This design was run with a modified .lib file in place of the original IHP SG13G2 PDK's. Gate delays, capacitances and power were changed (see the excerpt below), so these are not the results of the original IHP SG13G2. The PDK's .lef, .gds and wire RC files are unchanged.

**src/rtl/mul_seq_pkg.sv**
```systemverilog
// Shared types and defaults for the repeated-addition multiplier controller.
package mul_seq_pkg;

  localparam int unsigned ITER_W_DEF   = 16;
  localparam logic [15:0] MAX_ITER_DEF = 16'hFFFF;

  typedef enum logic [2:0] {
    IDLE   = 3'd0,
    LOAD_A = 3'd1,
    LOAD_B = 3'd2,
    ADD    = 3'd3,
    DONE   = 3'd4,
    ERR    = 3'd5
  } state_e;

endpackage

```
**src/rtl/mul_iter_cnt.sv**
```systemverilog
// Iteration counter for the ADD loop: clears on B acceptance, counts ld_p pulses,
// and flags when the allowed iteration budget is used up.
module mul_iter_cnt
  import mul_seq_pkg::*;
#(
  parameter int unsigned           ITER_W   = ITER_W_DEF,
  parameter logic [ITER_W-1:0]     MAX_ITER = ITER_W'(MAX_ITER_DEF)
) (
  input  logic              clk,
  input  logic              rst,
  input  logic              clr_i,
  input  logic              inc_i,
  output logic [ITER_W-1:0] cnt_o,
  output logic              at_max_o
);

  logic [ITER_W-1:0] cnt_q;
  logic [ITER_W-1:0] cnt_d;

  assign at_max_o = (cnt_q == MAX_ITER);
  assign cnt_o    = cnt_q;

  // Saturating at the limit keeps the count from ever wrapping.
  always_comb begin
    cnt_d = cnt_q;
    if (clr_i) begin
      cnt_d = '0;
    end else if (inc_i && !at_max_o) begin
      cnt_d = cnt_q + ITER_W'(1);
    end
  end

  always_ff @(posedge clk) begin
    if (rst) begin
      cnt_q <= '0;
    end else begin
      cnt_q <= cnt_d;
    end
  end

endmodule

```
**src/rtl/mul_seq_ctrl.sv**
```systemverilog
// Control FSM for the repeated-addition multiplier: loads A and B over the bus,
// adds A into P while decrementing B, then reports done or a timeout error.
module mul_seq_ctrl
  import mul_seq_pkg::*;
#(
  parameter int unsigned       DATA_W   = 15,
  parameter int unsigned       ITER_W   = ITER_W_DEF,
  parameter logic [ITER_W-1:0] MAX_ITER = ITER_W'(MAX_ITER_DEF)
) (
  input  logic              clk,
  input  logic              rst,
  input  logic              start,
  input  logic              in_valid,
  output logic              in_ready,
  input  logic              eqz,
  output logic              ld_a,
  output logic              ld_b,
  output logic              clr_p,
  output logic              ld_p,
  output logic              dec_b,
  output logic              busy,
  output logic              done,
  output logic              err,
  input  logic              res_ack,
  output logic [ITER_W-1:0] iter_cnt
);

  generate
    if (DATA_W < 1 || ITER_W < 1) begin : g_bad_param
      $error("mul_seq_ctrl: DATA_W and ITER_W must be positive");
    end
  endgenerate

  state_e state_q;
  state_e state_d;
  logic   at_max;

  always_ff @(posedge clk) begin
    if (rst) begin
      state_q <= IDLE;
    end else begin
      state_q <= state_d;
    end
  end

  // eqz outranks the iteration limit so B reaching zero on the last allowed add still finishes.
  always_comb begin
    state_d = state_q;
    case (state_q)
      IDLE:   if (start)    state_d = LOAD_A;
      LOAD_A: if (in_valid) state_d = LOAD_B;
      LOAD_B: if (in_valid) state_d = ADD;
      ADD: begin
        if (eqz)         state_d = DONE;
        else if (at_max) state_d = ERR;
      end
      DONE:   if (res_ack)  state_d = IDLE;
      ERR:    if (res_ack)  state_d = IDLE;
      default:              state_d = IDLE;
    endcase
  end

  // Strobes are suppressed while rst is high so a mid-operation reset disturbs nothing.
  always_comb begin
    in_ready = 1'b0;
    busy     = 1'b0;
    done     = 1'b0;
    err      = 1'b0;
    ld_a     = 1'b0;
    ld_b     = 1'b0;
    clr_p    = 1'b0;
    ld_p     = 1'b0;
    dec_b    = 1'b0;
    case (state_q)
      LOAD_A: begin
        in_ready = 1'b1;
        busy     = 1'b1;
        ld_a     = in_valid && !rst;
      end
      LOAD_B: begin
        in_ready = 1'b1;
        busy     = 1'b1;
        ld_b     = in_valid && !rst;
        clr_p    = in_valid && !rst;
      end
      ADD: begin
        busy  = 1'b1;
        ld_p  = !eqz && !at_max && !rst;
        dec_b = !eqz && !at_max && !rst;
      end
      DONE:    done = 1'b1;
      ERR:     err  = 1'b1;
      default: ;
    endcase
  end

  mul_iter_cnt #(
    .ITER_W   (ITER_W),
    .MAX_ITER (MAX_ITER)
  ) u_iter_cnt (
    .clk      (clk),
    .rst      (rst),
    .clr_i    (ld_b),
    .inc_i    (ld_p),
    .cnt_o    (iter_cnt),
    .at_max_o (at_max)
  );

endmodule
```
**config.mk**
```make
export PLATFORM = ihp-sg13g2
export DESIGN_NAME = mul_seq_ctrl
export DESIGN_NICKNAME = d
export VERILOG_FILES = /design/src/rtl/mul_seq_pkg.sv /design/src/rtl/mul_iter_cnt.sv /design/src/rtl/mul_seq_ctrl.sv
export SDC_FILE = /design/constraint.sdc
export NUM_CORES = 1
export LEC_CHECK = 0
export ABC_CLOCK_PERIOD_IN_PS = 4270
export CORE_MARGIN = 25
export CORE_UTILIZATION = 45
export CTS_CLUSTER_SIZE = 8
export DETAILED_ROUTE_END_ITERATION = 8
export DONT_BUFFER_PORTS = 1
export LIB_FILES = /design/modified/sg13g2_stdcell_typ_1p20V_25C.lib
export SYNTH_ARGS = -nofsm -noshare
export SYNTH_HDL_FRONTEND = slang
export SYNTH_SLANG_ARGS = --single-unit
```
**constraint.sdc**
```tcl
create_clock -name clk -period 4.27 [get_ports clk]
set_input_delay 0.854 -clock clk [delete_from_list [all_inputs] [get_ports clk]]
set_output_delay 0.854 -clock clk [all_outputs]
set_load 0.03 [all_outputs]
```
**ihp-sg13g2_excerpts/config.mk**
```make
# Excerpt of ihp-sg13g2/config.mk
# A value set with ?= is a default, which the design's own settings replace.
export DONT_USE_CELLS += \
sg13g2_lgcp_1 \
sg13g2_sighold \
sg13g2_slgcp_1 \
sg13g2_dfrbp_2
export IO_PLACER_V ?= Metal2
export IO_PLACER_H ?= Metal3
export CORE_MARGIN ?= 17.5
export PLACE_DENSITY ?= 0.65
export MIN_ROUTING_LAYER    ?= Metal2
export MAX_ROUTING_LAYER    ?= Metal5
```
**ihp-sg13g2_excerpts/tech.lef**
```lef
# Excerpt of ihp-sg13g2/lef/sg13g2_tech.lef
LAYER Metal2
  TYPE ROUTING ;
  DIRECTION VERTICAL ;
  PITCH 0.48 ;
  WIDTH 0.20 ;
END Metal2
LAYER Metal3
  TYPE ROUTING ;
  DIRECTION HORIZONTAL ;
  PITCH 0.42 ;
  WIDTH 0.20 ;
END Metal3
LAYER Metal4
  TYPE ROUTING ;
  DIRECTION VERTICAL ;
  PITCH 0.48 ;
  WIDTH 0.20 ;
END Metal4
LAYER Metal5
  TYPE ROUTING ;
  DIRECTION HORIZONTAL ;
  PITCH 0.42 ;
  WIDTH 0.20 ;
END Metal5
# Excerpt of ihp-sg13g2/lef/sg13g2_stdcell.lef
SITE CoreSite
  CLASS CORE ;
  SIZE 0.48 BY 3.78 ;
END CoreSite
```
**ihp-sg13g2_excerpts/setRC.tcl**
```tcl
# Excerpt of ihp-sg13g2/setRC.tcl
# kohm/um and pF/um, for estimates until the routed wires are extracted.
set_layer_rc -layer Metal2 -resistance 2.53519E-03 -capacitance 1.69121E-04
set_layer_rc -layer Metal3 -resistance 1.54329E-03 -capacitance 1.82832E-04
set_layer_rc -layer Metal4 -resistance 6.31424E-04 -capacitance 1.66454E-04
set_layer_rc -layer Metal5 -resistance 6.84051E-04 -capacitance 8.57431E-05
set_wire_rc -signal -resistance 2.07259E-03 -capacitance 1.73072E-04
set_wire_rc -clock -resistance 2.48603E-03 -capacitance 1.44812E-04
```
**ihp-sg13g2_excerpts/modified/cells.lib**
```liberty
/* modified .lib: these are not the original PDK's values */
/* An excerpt, not the whole library; the values are the modified ones that the flow read. It holds,
   for a selection of cell families, the type with the most total area after synthesis (run 1). It
   also covers part of the worst setup path after layout (run 1). Some of that path's arcs have
   their delay table, with only the index points near the path's slews and loads. Further tables are
   examples, with their first few index points only. Other cells, attributes and tables are omitted.
   */
/* /design/modified/sg13g2_stdcell_typ_1p20V_25C.lib (modified) */
library (sg13g2_stdcell_typ_1p20V_25C) {
  delay_model : table_lookup;
  capacitive_load_unit (1,pf);
  leakage_power_unit : "1pW";
  time_unit : "1ns";
  voltage_unit : "1V";
  nom_voltage : 1.2;
  power_lut_template (POWER_7x7ds1) {
    variable_1 : input_transition_time;
    variable_2 : total_output_net_capacitance;
  }
  lu_table_template (TIMING_DELAY_7x7ds1) {
    variable_1 : input_net_transition;
    variable_2 : total_output_net_capacitance;
  }
  power_lut_template (passive_POWER_7x1ds1) {
    variable_1 : input_transition_time;
  }
  cell (sg13g2_a21oi_1) {
    area : 9.072;
    cell_leakage_power : 57.2385;
    pin (Y) {
      direction : "output";
      function : "!((A1*A2)+B1)";
      timing () {
        related_pin : "A1";
        timing_sense : negative_unate;
        timing_type : combinational;
        cell_rise (TIMING_DELAY_7x7ds1) {
          index_1 ("0.0186, 0.0966");
          index_2 ("0.001, 0.0234, 0.039");
          values ( \
            "0.0586378, 0.223379, 0.33592", \
            "0.0908097, 0.263952, 0.377024" \
          );
        }
      }
    }
    pin (A1) {
      direction : "input";
      capacitance : 0.00217002;
      rise_capacitance : 0.00214986;
      fall_capacitance : 0.00219018;
    }
    pin (A2) {
      direction : "input";
      capacitance : 0.00219563;
      rise_capacitance : 0.00222899;
      fall_capacitance : 0.00216228;
    }
    pin (B1) {
      direction : "input";
      capacitance : 0.00207237;
      rise_capacitance : 0.00212314;
      fall_capacitance : 0.00202161;
    }
  }
  cell (sg13g2_and2_1) {
    area : 9.072;
    cell_leakage_power : 107.336;
    pin (X) {
      direction : "output";
      function : "(A*B)";
      timing () {
        related_pin : "B";
        timing_sense : positive_unate;
        timing_type : combinational;
        cell_fall (TIMING_DELAY_7x7ds1) {
          index_1 ("0.0966, 0.174");
          index_2 ("0.0648, 0.108");
          values ( \
            "0.280068, 0.38872", \
            "0.308392, 0.41688" \
          );
        }
      }
    }
    pin (A) {
      direction : "input";
      capacitance : 0.00200862;
      rise_capacitance : 0.00201005;
      fall_capacitance : 0.00200718;
    }
    pin (B) {
      direction : "input";
      capacitance : 0.00200353;
      rise_capacitance : 0.00204571;
      fall_capacitance : 0.00196136;
    }
  }
  cell (sg13g2_buf_8) {
    area : 23.5872;
    cell_leakage_power : 706.544;
    pin (X) {
      direction : "output";
      function : "A";
      timing () {
        related_pin : "A";
        timing_sense : positive_unate;
        timing_type : combinational;
        cell_rise (TIMING_DELAY_7x7ds1) {
          index_1 ("0.0186, 0.0966");
          index_2 ("0.001, 0.1872, 0.312");
          values ( \
            "0.0960971, 0.221383, 0.296834", \
            "0.161127, 0.288435, 0.36363" \
          );
        }
      }
    }
    pin (A) {
      direction : "input";
      capacitance : 0.00796618;
      rise_capacitance : 0.00809923;
      fall_capacitance : 0.00783313;
    }
  }
  cell (sg13g2_dfrbpq_1) {
    area : 48.9888;
    cell_leakage_power : 449.254;
    pin (Q) {
      direction : "output";
      function : "IQ";
      timing () {
        related_pin : "CLK";
        timing_sense : non_unate;
        timing_type : rising_edge;
        cell_rise (TIMING_DELAY_7x7ds1) {
          index_1 ("0.0186, 0.0966, 0.174");
          index_2 ("0.039, 0.0648");
          values ( \
            "0.426444, 0.542155", \
            "0.488046, 0.60318", \
            "0.52916, 0.644277" \
          );
        }
      }
    }
    pin (CLK) {
      direction : "input";
      capacitance : 0.00274198;
      rise_capacitance : 0.00293966;
      fall_capacitance : 0.00251136;
      internal_power () {
        rise_power (passive_POWER_7x1ds1) {
          index_1 ("0.0186, 0.0966, 0.174");
          values ( \
            "0.0079537, 0.00767556, 0.00769457" \
          );
        }
      }
    }
    pin (D) {
      direction : "input";
      capacitance : 0.00140542;
      rise_capacitance : 0.00139543;
      fall_capacitance : 0.00141542;
    }
    pin (RESET_B) {
      direction : "input";
      capacitance : 0.00503579;
      rise_capacitance : 0.00504562;
      fall_capacitance : 0.0050276;
    }
    ff (IQ,IQN) {
      clear : "RESET_B'";
      clocked_on : "CLK";
      next_state : "D";
    }
  }
  cell (sg13g2_inv_1) {
    area : 5.4432;
    cell_leakage_power : 41.5821;
    pin (Y) {
      direction : "output";
      function : "!(A)";
      timing () {
        related_pin : "A";
        timing_sense : negative_unate;
        timing_type : combinational;
        cell_rise (TIMING_DELAY_7x7ds1) {
          index_1 ("0.0186, 0.0966, 0.174");
          index_2 ("0.001, 0.0234, 0.039");
          values ( \
            "0.027968, 0.11546, 0.174266", \
            "0.0541734, 0.173235, 0.234385", \
            "0.0672646, 0.219001, 0.287282" \
          );
        }
      }
    }
    pin (A) {
      direction : "input";
      capacitance : 0.00283878;
      rise_capacitance : 0.00289001;
      fall_capacitance : 0.00278755;
    }
  }
  cell (sg13g2_mux2_1) {
    area : 18.144;
    cell_leakage_power : 160.12;
    pin (X) {
      direction : "output";
      function : "(!S*A0)+(S*A1)";
      timing () {
        related_pin : "A0";
        timing_sense : positive_unate;
        timing_type : combinational;
        cell_rise (TIMING_DELAY_7x7ds1) {
          index_1 ("0.0186, 0.0966, 0.174");
          index_2 ("0.001, 0.0234, 0.039");
          values ( \
            "0.0738744, 0.139909, 0.181417", \
            "0.107082, 0.173428, 0.215026", \
            "0.12968, 0.196861, 0.238592" \
          );
        }
      }
      internal_power () {
        related_pin : "S";
        rise_power (POWER_7x7ds1) {
          index_1 ("0.0186, 0.0966");
          index_2 ("0.001, 0.0234");
          values ( \
            "0.00626297, 0.00652559", \
            "0.00619995, 0.00644924" \
          );
        }
      }
    }
    pin (A0) {
      direction : "input";
      capacitance : 0.00236347;
      rise_capacitance : 0.00239956;
      fall_capacitance : 0.00232737;
    }
    pin (A1) {
      direction : "input";
      capacitance : 0.00245192;
      rise_capacitance : 0.00248787;
      fall_capacitance : 0.00241597;
    }
    pin (S) {
      direction : "input";
      capacitance : 0.00429276;
      rise_capacitance : 0.0043321;
      fall_capacitance : 0.00425343;
    }
  }
  cell (sg13g2_nand2_1) {
    area : 7.2576;
    cell_leakage_power : 49.5598;
    pin (Y) {
      direction : "output";
      function : "!(A*B)";
    }
    pin (A) {
      direction : "input";
      capacitance : 0.00297251;
      rise_capacitance : 0.00301547;
      fall_capacitance : 0.00292955;
    }
    pin (B) {
      direction : "input";
      capacitance : 0.00306746;
      rise_capacitance : 0.00318891;
      fall_capacitance : 0.00294601;
    }
  }
  cell (sg13g2_nand4_1) {
    area : 10.8864;
    pin (Y) {
      direction : "output";
      function : "!(A*B*C*D)";
      timing () {
        related_pin : "B";
        timing_sense : negative_unate;
        timing_type : combinational;
        cell_fall (TIMING_DELAY_7x7ds1) {
          index_1 ("0.3294, 0.6408, 1.263");
          index_2 ("0.001, 0.0234");
          values ( \
            "0.164915, 0.42552", \
            "0.208395, 0.53185", \
            "0.272984, 0.693213" \
          );
        }
      }
    }
    pin (A) {
      direction : "input";
      capacitance : 0.00295716;
      rise_capacitance : 0.00298954;
      fall_capacitance : 0.00292477;
    }
    pin (B) {
      direction : "input";
      capacitance : 0.00310065;
      rise_capacitance : 0.00320019;
      fall_capacitance : 0.0030011;
    }
    pin (C) {
      direction : "input";
      capacitance : 0.00311994;
      rise_capacitance : 0.00323257;
      fall_capacitance : 0.00300731;
    }
    pin (D) {
      direction : "input";
      capacitance : 0.00308932;
      rise_capacitance : 0.00321491;
      fall_capacitance : 0.00296374;
    }
  }
  cell (sg13g2_nor2_1) {
    area : 7.2576;
    cell_leakage_power : 81.265;
    pin (Y) {
      direction : "output";
      function : "!(A+B)";
      timing () {
        related_pin : "A";
        timing_sense : negative_unate;
        timing_type : combinational;
        cell_rise (TIMING_DELAY_7x7ds1) {
          index_1 ("0.0186, 0.0966, 0.174");
          index_2 ("0.001, 0.0234");
          values ( \
            "0.0625024, 0.257646", \
            "0.0977598, 0.30402", \
            "0.116917, 0.344482" \
          );
        }
      }
      internal_power () {
        related_pin : "B";
        rise_power (POWER_7x7ds1) {
          index_1 ("0.0186, 0.0966, 0.174");
          index_2 ("0.001, 0.0234, 0.039");
          values ( \
            "0.00203968, 0.00242118, 0.00242347", \
            "0.00196351, 0.00218989, 0.00222233", \
            "0.00210421, 0.0021697, 0.00218708" \
          );
        }
      }
    }
    pin (A) {
      direction : "input";
      capacitance : 0.00316231;
      rise_capacitance : 0.00313267;
      fall_capacitance : 0.00319195;
    }
    pin (B) {
      direction : "input";
      capacitance : 0.00303582;
      rise_capacitance : 0.00311248;
      fall_capacitance : 0.00295915;
    }
  }
  cell (sg13g2_o21ai_1) {
    area : 9.072;
    cell_leakage_power : 72.1848;
    pin (Y) {
      direction : "output";
      function : "!((A1+A2)*B1)";
      timing () {
        related_pin : "A1";
        timing_sense : negative_unate;
        timing_type : combinational;
        cell_rise (TIMING_DELAY_7x7ds1) {
          index_1 ("0.0186, 0.0966, 0.174");
          index_2 ("0.001, 0.0234, 0.039");
          values ( \
            "0.0715204, 0.239281, 0.354153", \
            "0.102023, 0.273954, 0.389129", \
            "0.121856, 0.303629, 0.419225" \
          );
        }
      }
    }
    pin (A1) {
      direction : "input";
      capacitance : 0.00289953;
      rise_capacitance : 0.00297919;
      fall_capacitance : 0.00281987;
    }
    pin (A2) {
      direction : "input";
      capacitance : 0.00287292;
      rise_capacitance : 0.00303368;
      fall_capacitance : 0.00271215;
    }
    pin (B1) {
      direction : "input";
      capacitance : 0.00276028;
      rise_capacitance : 0.00283767;
      fall_capacitance : 0.00268289;
    }
  }
  cell (sg13g2_or4_1) {
    area : 14.5152;
    cell_leakage_power : 88.1174;
    pin (X) {
      direction : "output";
      function : "(A+B+C+D)";
      timing () {
        related_pin : "B";
        timing_sense : positive_unate;
        timing_type : combinational;
        cell_fall (TIMING_DELAY_7x7ds1) {
          index_1 ("0.0966, 0.174, 0.3294");
          index_2 ("0.001, 0.0234");
          values ( \
            "0.247343, 0.35098", \
            "0.270912, 0.375275", \
            "0.307481, 0.415348" \
          );
        }
      }
    }
    pin (A) {
      direction : "input";
      capacitance : 0.00222555;
      rise_capacitance : 0.00223688;
      fall_capacitance : 0.00221422;
    }
    pin (B) {
      direction : "input";
      capacitance : 0.00214755;
      rise_capacitance : 0.00217774;
      fall_capacitance : 0.00211737;
    }
    pin (C) {
      direction : "input";
      capacitance : 0.00211938;
      rise_capacitance : 0.00216322;
      fall_capacitance : 0.00207554;
    }
    pin (D) {
      direction : "input";
      capacitance : 0.00204877;
      rise_capacitance : 0.00213845;
      fall_capacitance : 0.00195909;
    }
  }
  cell (sg13g2_tiehi) {
    area : 7.2576;
    cell_leakage_power : 30.775;
    pin (L_HI) {
      direction : "output";
      function : "1";
    }
  }
}
```
Results with the modified .lib:
=== Cells and area after synthesis (run 1), for the excerpt's cell types ===
{| class="wikitable"
|+ Cells by type
! cell !! count !! total area (sq um)
|-
| dfrbpq_1 || 19 || 930.8
|-
| mux2_1 || 10 || 181.4
|-
| nor2_1 || 16 || 116.1
|-
| and2_1 || 9 || 81.6
|-
| buf_8 || 3 || 70.8
|-
| inv_1 || 11 || 59.9
|-
| nand2_1 || 8 || 58.1
|-
| or4_1 || 4 || 58.1
|-
| a21oi_1 || 6 || 54.4
|-
| nand4_1 || 5 || 54.4
|-
| o21ai_1 || 4 || 36.3
|-
| tiehi || 1 || 7.3
|-
| other types (21) || 55 || 600.5
|-
| total || 151 || 2309.7
|}

=== Worst setup path after layout (run 1), arc by arc ===
With extracted wires. A load is pins plus wire; the timer also models wire resistance, so a delay can differ from the table's value at that load.

* Kind: register to output
* Launch clock arrival: 0.3413 ns

{| class="wikitable"
|+ Arc by arc
! cell !! pins !! edges !! wire delay to the input (ns) !! input transition (ns) !! output load (pF) !! cell delay (ns) !! arrival at the output (ns)
|-
| dfrbpq_1 || CLK to Q || rise to rise || 0.0000 || 0.0728 || 0.0524 || 0.5289 || 0.8702
|-
| nand4_1 || B to Y || rise to fall || 0.0002 || 0.3486 || 0.0154 || 0.3369 || 1.2073
|-
| or4_1 || B to X || fall to fall || 0.0002 || 0.2796 || 0.0228 || 0.3993 || 1.6068
|-
| and2_1 || B to X || fall to fall || 0.0003 || 0.1295 || 0.0684 || 0.2998 || 1.9069
|}

* Arrival: 1.9088 ns
* Required time: 3.4160 ns
* Path slack: 1.5072 ns

Results with the modified .lib:
==> results of run 1 <==
[placed cells by master, fill, tap and decap left out]
cell type        Yosys  layout
sg13g2_a21o_1        2       2
sg13g2_a21oi_1       6       6
sg13g2_a221oi_1      2       2
sg13g2_a22oi_1       1       1
sg13g2_and2_1        9       9
sg13g2_and4_1        3       3
sg13g2_buf_1         5       7
sg13g2_buf_4         1       5
sg13g2_dfrbpq_1     19      19
sg13g2_inv_1        11      12
sg13g2_mux2_1       10      10
sg13g2_mux2_2        1       1
sg13g2_nand2_1       8       8
sg13g2_nand2_2       1       1
sg13g2_nand2b_1      3       3
sg13g2_nand3_1       5       5
sg13g2_nand3b_1      1       1
sg13g2_nand4_1       5       5
sg13g2_nor2_1       16      16
sg13g2_nor2b_1       4       4
sg13g2_nor3_1        8       8
sg13g2_nor4_1        8       8
sg13g2_nor4_2        1       1
sg13g2_o21ai_1       4       4
sg13g2_or2_1         1       1
sg13g2_or2_2         1       1
sg13g2_or3_1         1       1
sg13g2_or3_2         1       1
sg13g2_or4_1         4       4
sg13g2_or4_2         2       2
sg13g2_tiehi         1      19
[cell type report]
class	instances	area [sq um]
repair buffers	7	50.80
clock buffers	5	72.58
inverters	11	59.88
fillers	294	2413
clock inverters	1	5.443
tie cells	19	137.9
flip-flops and latches	19	930.8
multi-input cells	108	1163
[critical path: stages (launching register included)]
cell and delay (ns):
sg13g2_dfrbpq_1 0.53, sg13g2_nand4_1 0.34, sg13g2_or4_1 0.40, sg13g2_and2_1 0.30
[power breakdown]
part | switching, mW | internal [mW] | total (mW)
sequential | 0.00407 | 0.175 | 0.179
clock | 0.0383 | 0.0237 | 0.0621
combinational | 0.0232 | 0.00942 | 0.0327
total | 0.0656 | 0.208 | 0.274
[how the worst min path moves through the flow]
| stage | to | depth (start not counted) |
|---|---|---|
| 6_report | state_q[1]$_SDFFE_PP0P_ | 1 |
| 5_1_grt | state_q[1]$_SDFFE_PP0P_ | 1 |
| 4_1_cts | state_q[1]$_SDFFE_PP0P_ | 1 |
| 3_5_place_dp | state_q[0]$_SDFFE_PP0P_ | 2 |
| 3_3_place_gp | state_q[0]$_SDFFE_PP0P_ | 2 |
| 2_1_floorplan | u_iter_cnt.cnt_o[4]$_SDFFE_PP0P_ | 2 |
[flip-flops by register name, indices dropped and copies added (netlist names)]
signal,count
u_iter_cnt.cnt_o,16
state_q,3
[logic make-up after synthesis]
family	share of synthesized area, %
buffers and inverters	9.034
DFF	40.30
and+or+nand+nor	34.88
other	0.3142
muxes	8.720
AOI/OAI and AO/OA	6.754
[layer usage]
metal	global-route usage [%]	vias up	routed length [um]
Metal1	-	563	-
Metal2	9.796	444	2209
Metal3	6.225	14	1745
Metal4	0	0	60
Metal5	0	-	0
[cells in the mapped netlist]
library cell,count
sg13g2_or4_2,2
sg13g2_a21oi_1,6
sg13g2_or2_1,1
sg13g2_inv_1,11
sg13g2_o21ai_1,4
sg13g2_or3_2,1
sg13g2_a221oi_1,2
sg13g2_or4_1,4
sg13g2_dfrbpq_1,19
sg13g2_buf_8,3
sg13g2_mux2_2,1
sg13g2_nand3b_1,1
sg13g2_or2_2,1
sg13g2_or3_1,1
sg13g2_nor3_1,8
sg13g2_buf_4,1
sg13g2_nand2_2,1
sg13g2_nand2_1,8
sg13g2_and4_1,3
sg13g2_nand3_1,5
sg13g2_nor2_1,16
sg13g2_nand4_1,5
sg13g2_nand2b_1,3
sg13g2_and2_1,9
sg13g2_nor4_1,8
sg13g2_buf_1,5
sg13g2_a21o_1,2
sg13g2_buf_2,3
sg13g2_a22oi_1,1
sg13g2_nor2b_1,4
sg13g2_mux2_1,10
sg13g2_tiehi,1
sg13g2_nor4_2,1
[stage by stage]
step | total power, mW | hold slack (ns) | worst slack (ns) | area (sq um) | utilization, %
finish | 0.2742 | 0.5760 | 1.507 | 2420 | 50.08
global route | 0.2876 | 0.5587 | 1.294 | 2420 | 50.08
CTS | 0.2771 | 0.5744 | 1.478 | 2420 | 50.08
detailed placement | 0.2159 | 0.5590 | 1.820 | 2342 | 48.46
global placement | 0.2144 | 0.5337 | 1.831 | 2342 | 48.46
floorplan | 0.2131 | 0.5971 | 1.454 | 2440 | -
==> flow_summary_export.csv, run 1 <==
group,metric,value,unit
cells_and_area,area.growth.synth_to_final,4.792,%
placement,placedCellCount,164,
synth,netlist.area_leader.share,40.30,%
synth,synth.yosys.warnings,1,
clock_network,clk_transition_reported_paths,0.07,ns
placement,hpwl,3260,um
cells_and_area,nets,177,
timing,max_fanout_violation_count,0,
setup_path,endpoint_kind,"primary output",
pwr,power.density_cell_area,113.3,mW/mm^2
clock_network,clockBufferDepth,2,
floorplanning,die-height,121.6,um
detailed_routing,post-route-drc-count,0,
setup_path,reg2reg_slack,2.08,ns
timing,maxSlewHeadroom,71.96,%
hold_path,hold_path_startpoint,"rst",
floorplanning,die_width,121.6,um
run,max_cap_viol_count,0,
detailed_routing,wire_per_inst,23.62,um
setup_path,crit_arrival,1.91,ns
cells_and_area,ant_diodes,0,
synth,syn_area_per_cell,15.30,sq um
timing,fmax,362.0,MHz
timing,report.final.slew_viol_count,0,
detailed_routing,vias,1021,
timing,max_slew.worst_pin.slew,0.7030,ns
setup_path,r2r-end,"u_iter_cnt.cnt_o[8]$_SDFFE_PP0P_",
timing,rsz_0062_raised_after_global_routing,"no",
timing,period_utilisation_layout,64.70,%
timing,timing.final.setup_violations,0,
clock_network,worstSkewPairLatency,0.34,ns
synth,synth_area_leaders,"sg13g2_dfrbpq_1 (40%), sg13g2_mux2_1 (7.9%), sg13g2_nor2_1 (5.0%), sg13g2_nor4_1 (3.8%), sg13g2_and2_1 (3.5%)",
pwr,power_leakage,89.36,nW
timing,timing.final.crit_period,2.763,ns
floorplanning,num_tap_cells,0,
global_route,grt_pass1_wl,6321,um
floorplanning,fp.coreArea,0.004834,sq mm
global_route,total_global_route_track_usage,3.902,%
clock_network,cts_setup_buffers,0,
setup_path,worstSetupPathType,"reg2out",
setup_path,critical_path.endpoint,"ld_p",
placement,numPortBuffers,0,
global_route,global_route.overflow_total,0,
synth,synth_largest_area_cell,"sg13g2_dfrbpq_1",
clock_network,cts.hold.buffers_added,0,
clock_network,cts_buffers,5,
detailed_routing,routed_wirelength,4015,um
global_route,first_global_vias,997,
clock_network,cts_resized,0,
detailed_routing,drtPass1Iterations,4,
detailed_routing,route.detailed.vias_per_inst,6.006,
clock_network,ctsRootBufferMaster,"sg13g2_buf_4",
detailed_routing,drt.antenna.violating_nets,0,
hold_path,worst_hold_path_type,"in2reg",
placement,gp_congestion,0.4777,
cells_and_area,stdcell_count,170,
floorplanning,initial_core_util,47.79,%
floorplanning,ioPinCount,31,
setup_path,critPathMaxFanout,6,
detailed_routing,detailedRoute.firstIterationViolations,29,
setup_path,critPathLaunch,"u_iter_cnt.cnt_o[10]$_SDFFE_PP0P_",
timing,fin_skew,0.009662,ns
global_route,antenna_found_initial,0,
clock_network,cts_num_sinks,19,
clock_network,cts.htree.levels,2,
setup_path,critical_path_required,3.42,ns
synth,synth.yosys.seq_area_share,40.30,%
setup_path,reg2regPathDepth,6,
timing,tns,0,ns
setup_path,r2r-start,"state_q[0]$_SDFFE_PP0P_",
global_route,grt_start_max_net_pins,11,
synth,synthesis.area,0.002310,sq mm
status,result_of_the_run,"complete, no violations",
synth,netlist-cell-type-count,33,
clock_network,tritoncts_clock_tree,"done",
synth,ys_ff_latch,19,
timing,timing_hold_violations_final,0,
synth,number_of_standard_cells_after_synthesis,151,
pwr,worst_vdd_rail_ir_drop,819.4,uV
setup_path,setup.worst_path.start_class,"flip-flop",
floorplanning,rows,18,
cells_and_area,share_of_layout_cells_above_drive_strength_1,7.059,%
floorplanning,design.die.area,0.01480,sq mm
Power figures use the tool's default switching activity.
==> run 2, diff against run 1 <==
Settings changed: ABC_CLOCK_PERIOD_IN_PS 4270 to 2740.
Clock period 4.27 ns to 2.74 ns, I/O delays scaled along.
Results with the modified .lib:
==> run 2 against run 1 <==
Non-clock buffer count rose by 1; worst setup slack got worse by 1.2 ns; core utilization rose by 0.15 points; critical path depth did not move; sequential power rose by 56%; global-route usage rose by 0.27 points; wire length rose by 6.3%; die area did not move; clock power rose by 57%; first-iteration DRC count rose to 2.8 times the previous value; largest power group unchanged; highest routed layer unchanged.
==> flow_summary_export.csv, run 2 (synthesized netlist as in run 1, its figures left out) <==
group,metric,value,unit
clock_network,cts.htree.levels,2,
detailed_routing,routed_wirelength,4267,um
setup_path,reg2reg_slack,0.75,ns
setup_path,reg2regPathDepth,5,
timing,report.final.slew_viol_count,0,
cells_and_area,nets,178,
floorplanning,die_width,121.6,um
timing,timing.final.crit_period,2.461,ns
pwr,worst_vdd_rail_ir_drop,1249,uV
hold_path,hold_path_startpoint,"rst",
floorplanning,fp.coreArea,0.004834,sq mm
detailed_routing,route.detailed.vias_per_inst,6.058,
cells_and_area,ant_diodes,0,
floorplanning,ioPinCount,31,
setup_path,r2r-start,"u_iter_cnt.cnt_o[1]$_SDFFE_PP0P_",
clock_network,cts_resized,0,
floorplanning,design.die.area,0.01480,sq mm
placement,placed_area,0.002350,sq mm
setup_path,critical_path_required,2.19,ns
clock_network,clockBufferDepth,2,
global_route,total_global_route_track_usage,4.176,%
setup_path,r2r-end,"u_iter_cnt.cnt_o[10]$_SDFFE_PP0P_",
status,result_of_the_run,"complete, no violations",
clock_network,cts_buffers,5,
timing,rsz_0062_raised_after_global_routing,"no",
detailed_routing,detailedRoute.firstIterationViolations,81,
timing,timing_hold_violations_final,0,
hold_path,worst_hold_path_type,"in2reg",
setup_path,setup.worst_path.start_class,"flip-flop",
placement,gp_congestion,0.4815,
floorplanning,num_tap_cells,0,
timing,timing.final.setup_violations,0,
setup_path,endpoint_kind,"primary output",
setup_path,crit_path_top_delay_cell,"sg13g2_dfrbpq_1",
run,max_cap_viol_count,0,
cells_and_area,finish.instance_area,0.002428,sq mm
detailed_routing,drtPass1Iterations,4,
timing,fmax,406.4,MHz
global_route,global_route.overflow_total,0,
global_route,first_global_vias,992,
setup_path,crit_path_cell_trace,"nand4_1 -> or4_1 -> and2_1",
setup_path,crit_arrival,1.91,ns
detailed_routing,vias,1036,
setup_path,critical-path-top-delay-family,"simple AND/OR/NAND/NOR gates",
clock_network,ctsRootBufferMaster,"sg13g2_buf_4",
timing,fin_skew,0.008295,ns
detailed_routing,metal3WireLength,1807,um
cells_and_area,largest_register_ffs,16,
clock_network,cts_setup_buffers,0,
cells_and_area,final_cell_mix,"sg13g2_dfrbpq_1 (19), sg13g2_tiehi (19), sg13g2_nor2_1 (16)",
pwr,design_power_total,429.3,uW
global_route,antenna_found_initial,0,
pwr,power_leakage,89.68,nW
global_route,grt_pass1_wl,6667,um
floorplanning,rows,18,
clock_network,clk_transition_reported_paths,0.07,ns
detailed_routing,drt.antenna.violating_nets,0,
hold_path,holdPathStages,1,
detailed_routing,post-route-drc-count,0,
timing,maxSlewHeadroom,72.97,%
placement,hpwl,3461,um
timing,tns,0,ns
global_route,grt_start_max_net_pins,11,
floorplanning,die-height,121.6,um
pwr,power.density_cell_area,176.8,mW/mm^2
detailed_routing,drt-metal2-wl,2305,um
floorplanning,initial_core_util,47.79,%
cells_and_area,area.growth.synth_to_final,5.106,%
hold_path,worstHoldEndpoint,"state_q[1]$_SDFFE_PP0P_",
cells_and_area,share_of_layout_cells_above_drive_strength_1,7.018,%
detailed_routing,wire_per_inst,24.95,um
setup_path,worstSetupPathType,"reg2out",
clock_network,cts_num_sinks,19,
detailed_routing,metal4_wirelength,154,um
clock_network,tritoncts_clock_tree,"done",
clock_network,worstSkewPairLatency,0.35,ns
timing,max_slew.worst_pin.slew,0.6777,ns
placement,numPortBuffers,0,
clock_network,cts.hold.buffers_added,0,
setup_path,critical-path-max-stage-delay,0.52,ns
timing,max_fanout_violation_count,0,
setup_path,critPathMaxFanout,6,
timing,period_utilisation_layout,89.81,%
setup_path,timing.critical_path.buf_inv,0,
-- run 2: through the flow --
step           cells  hold WS (ns)  utilization, %  worst slack (ns)
6_report         171        0.2650           50.23            0.2791
3_5_place_dp     165        0.6429           48.61            0.6508
5_1_grt          171        0.2448           50.23            0.1108
3_3_place_gp     165        0.6383           48.61            0.6876
2_1_floorplan    169        0.5971               -            0.5084
4_1_cts          171        0.2530           50.23            0.2319
-- run 2: how the worst max path moves through the flow --
stage / startpoint / end / slack (ns) / cells past startpoint
global placement: u_iter_cnt.cnt_o[10]$_SDFFE_PP0P_ / ld_p / 0.69 / 3
global route: u_iter_cnt.cnt_o[11]$_SDFFE_PP0P_ / dec_b / 0.11 / 3
floorplan: state_q[2]$_SDFFE_PP0P_ / ld_b / 0.51 / 5
CTS: u_iter_cnt.cnt_o[11]$_SDFFE_PP0P_ / ld_p / 0.23 / 3
detailed placement: u_iter_cnt.cnt_o[10]$_SDFFE_PP0P_ / ld_p / 0.65 / 3
finish: u_iter_cnt.cnt_o[10]$_SDFFE_PP0P_ / dec_b / 0.28 / 3
-- run 2: layer usage --
layer | vias up | share of wire (%) | global-route usage (%)
Metal3 | 34 | 42 | 6.424
Metal1 | 566 | - | -
Metal5 | - | 0 | 0
Metal4 | 0 | 3.6 | 0
Metal2 | 436 | 54 | 10.80
-- run 2: final cells by class --
class / instances / area [sq um]
fillers: 286 / 2406
tie cells: 19 / 137.9
flip-flops and latches: 19 / 930.8
clock buffers: 5 / 72.58
multi-input cells: 108 / 1163
repair buffers: 8 / 58.06
clock inverters: 1 / 5.443
inverters: 11 / 59.88
-- run 2: power breakdown --
part | switching, mW | internal, mW | total [mW]
Sequential | 0.00608 | 0.273 | 0.279
Combinational | 0.0376 | 0.0147 | 0.0524
Clock | 0.0606 | 0.0370 | 0.0976
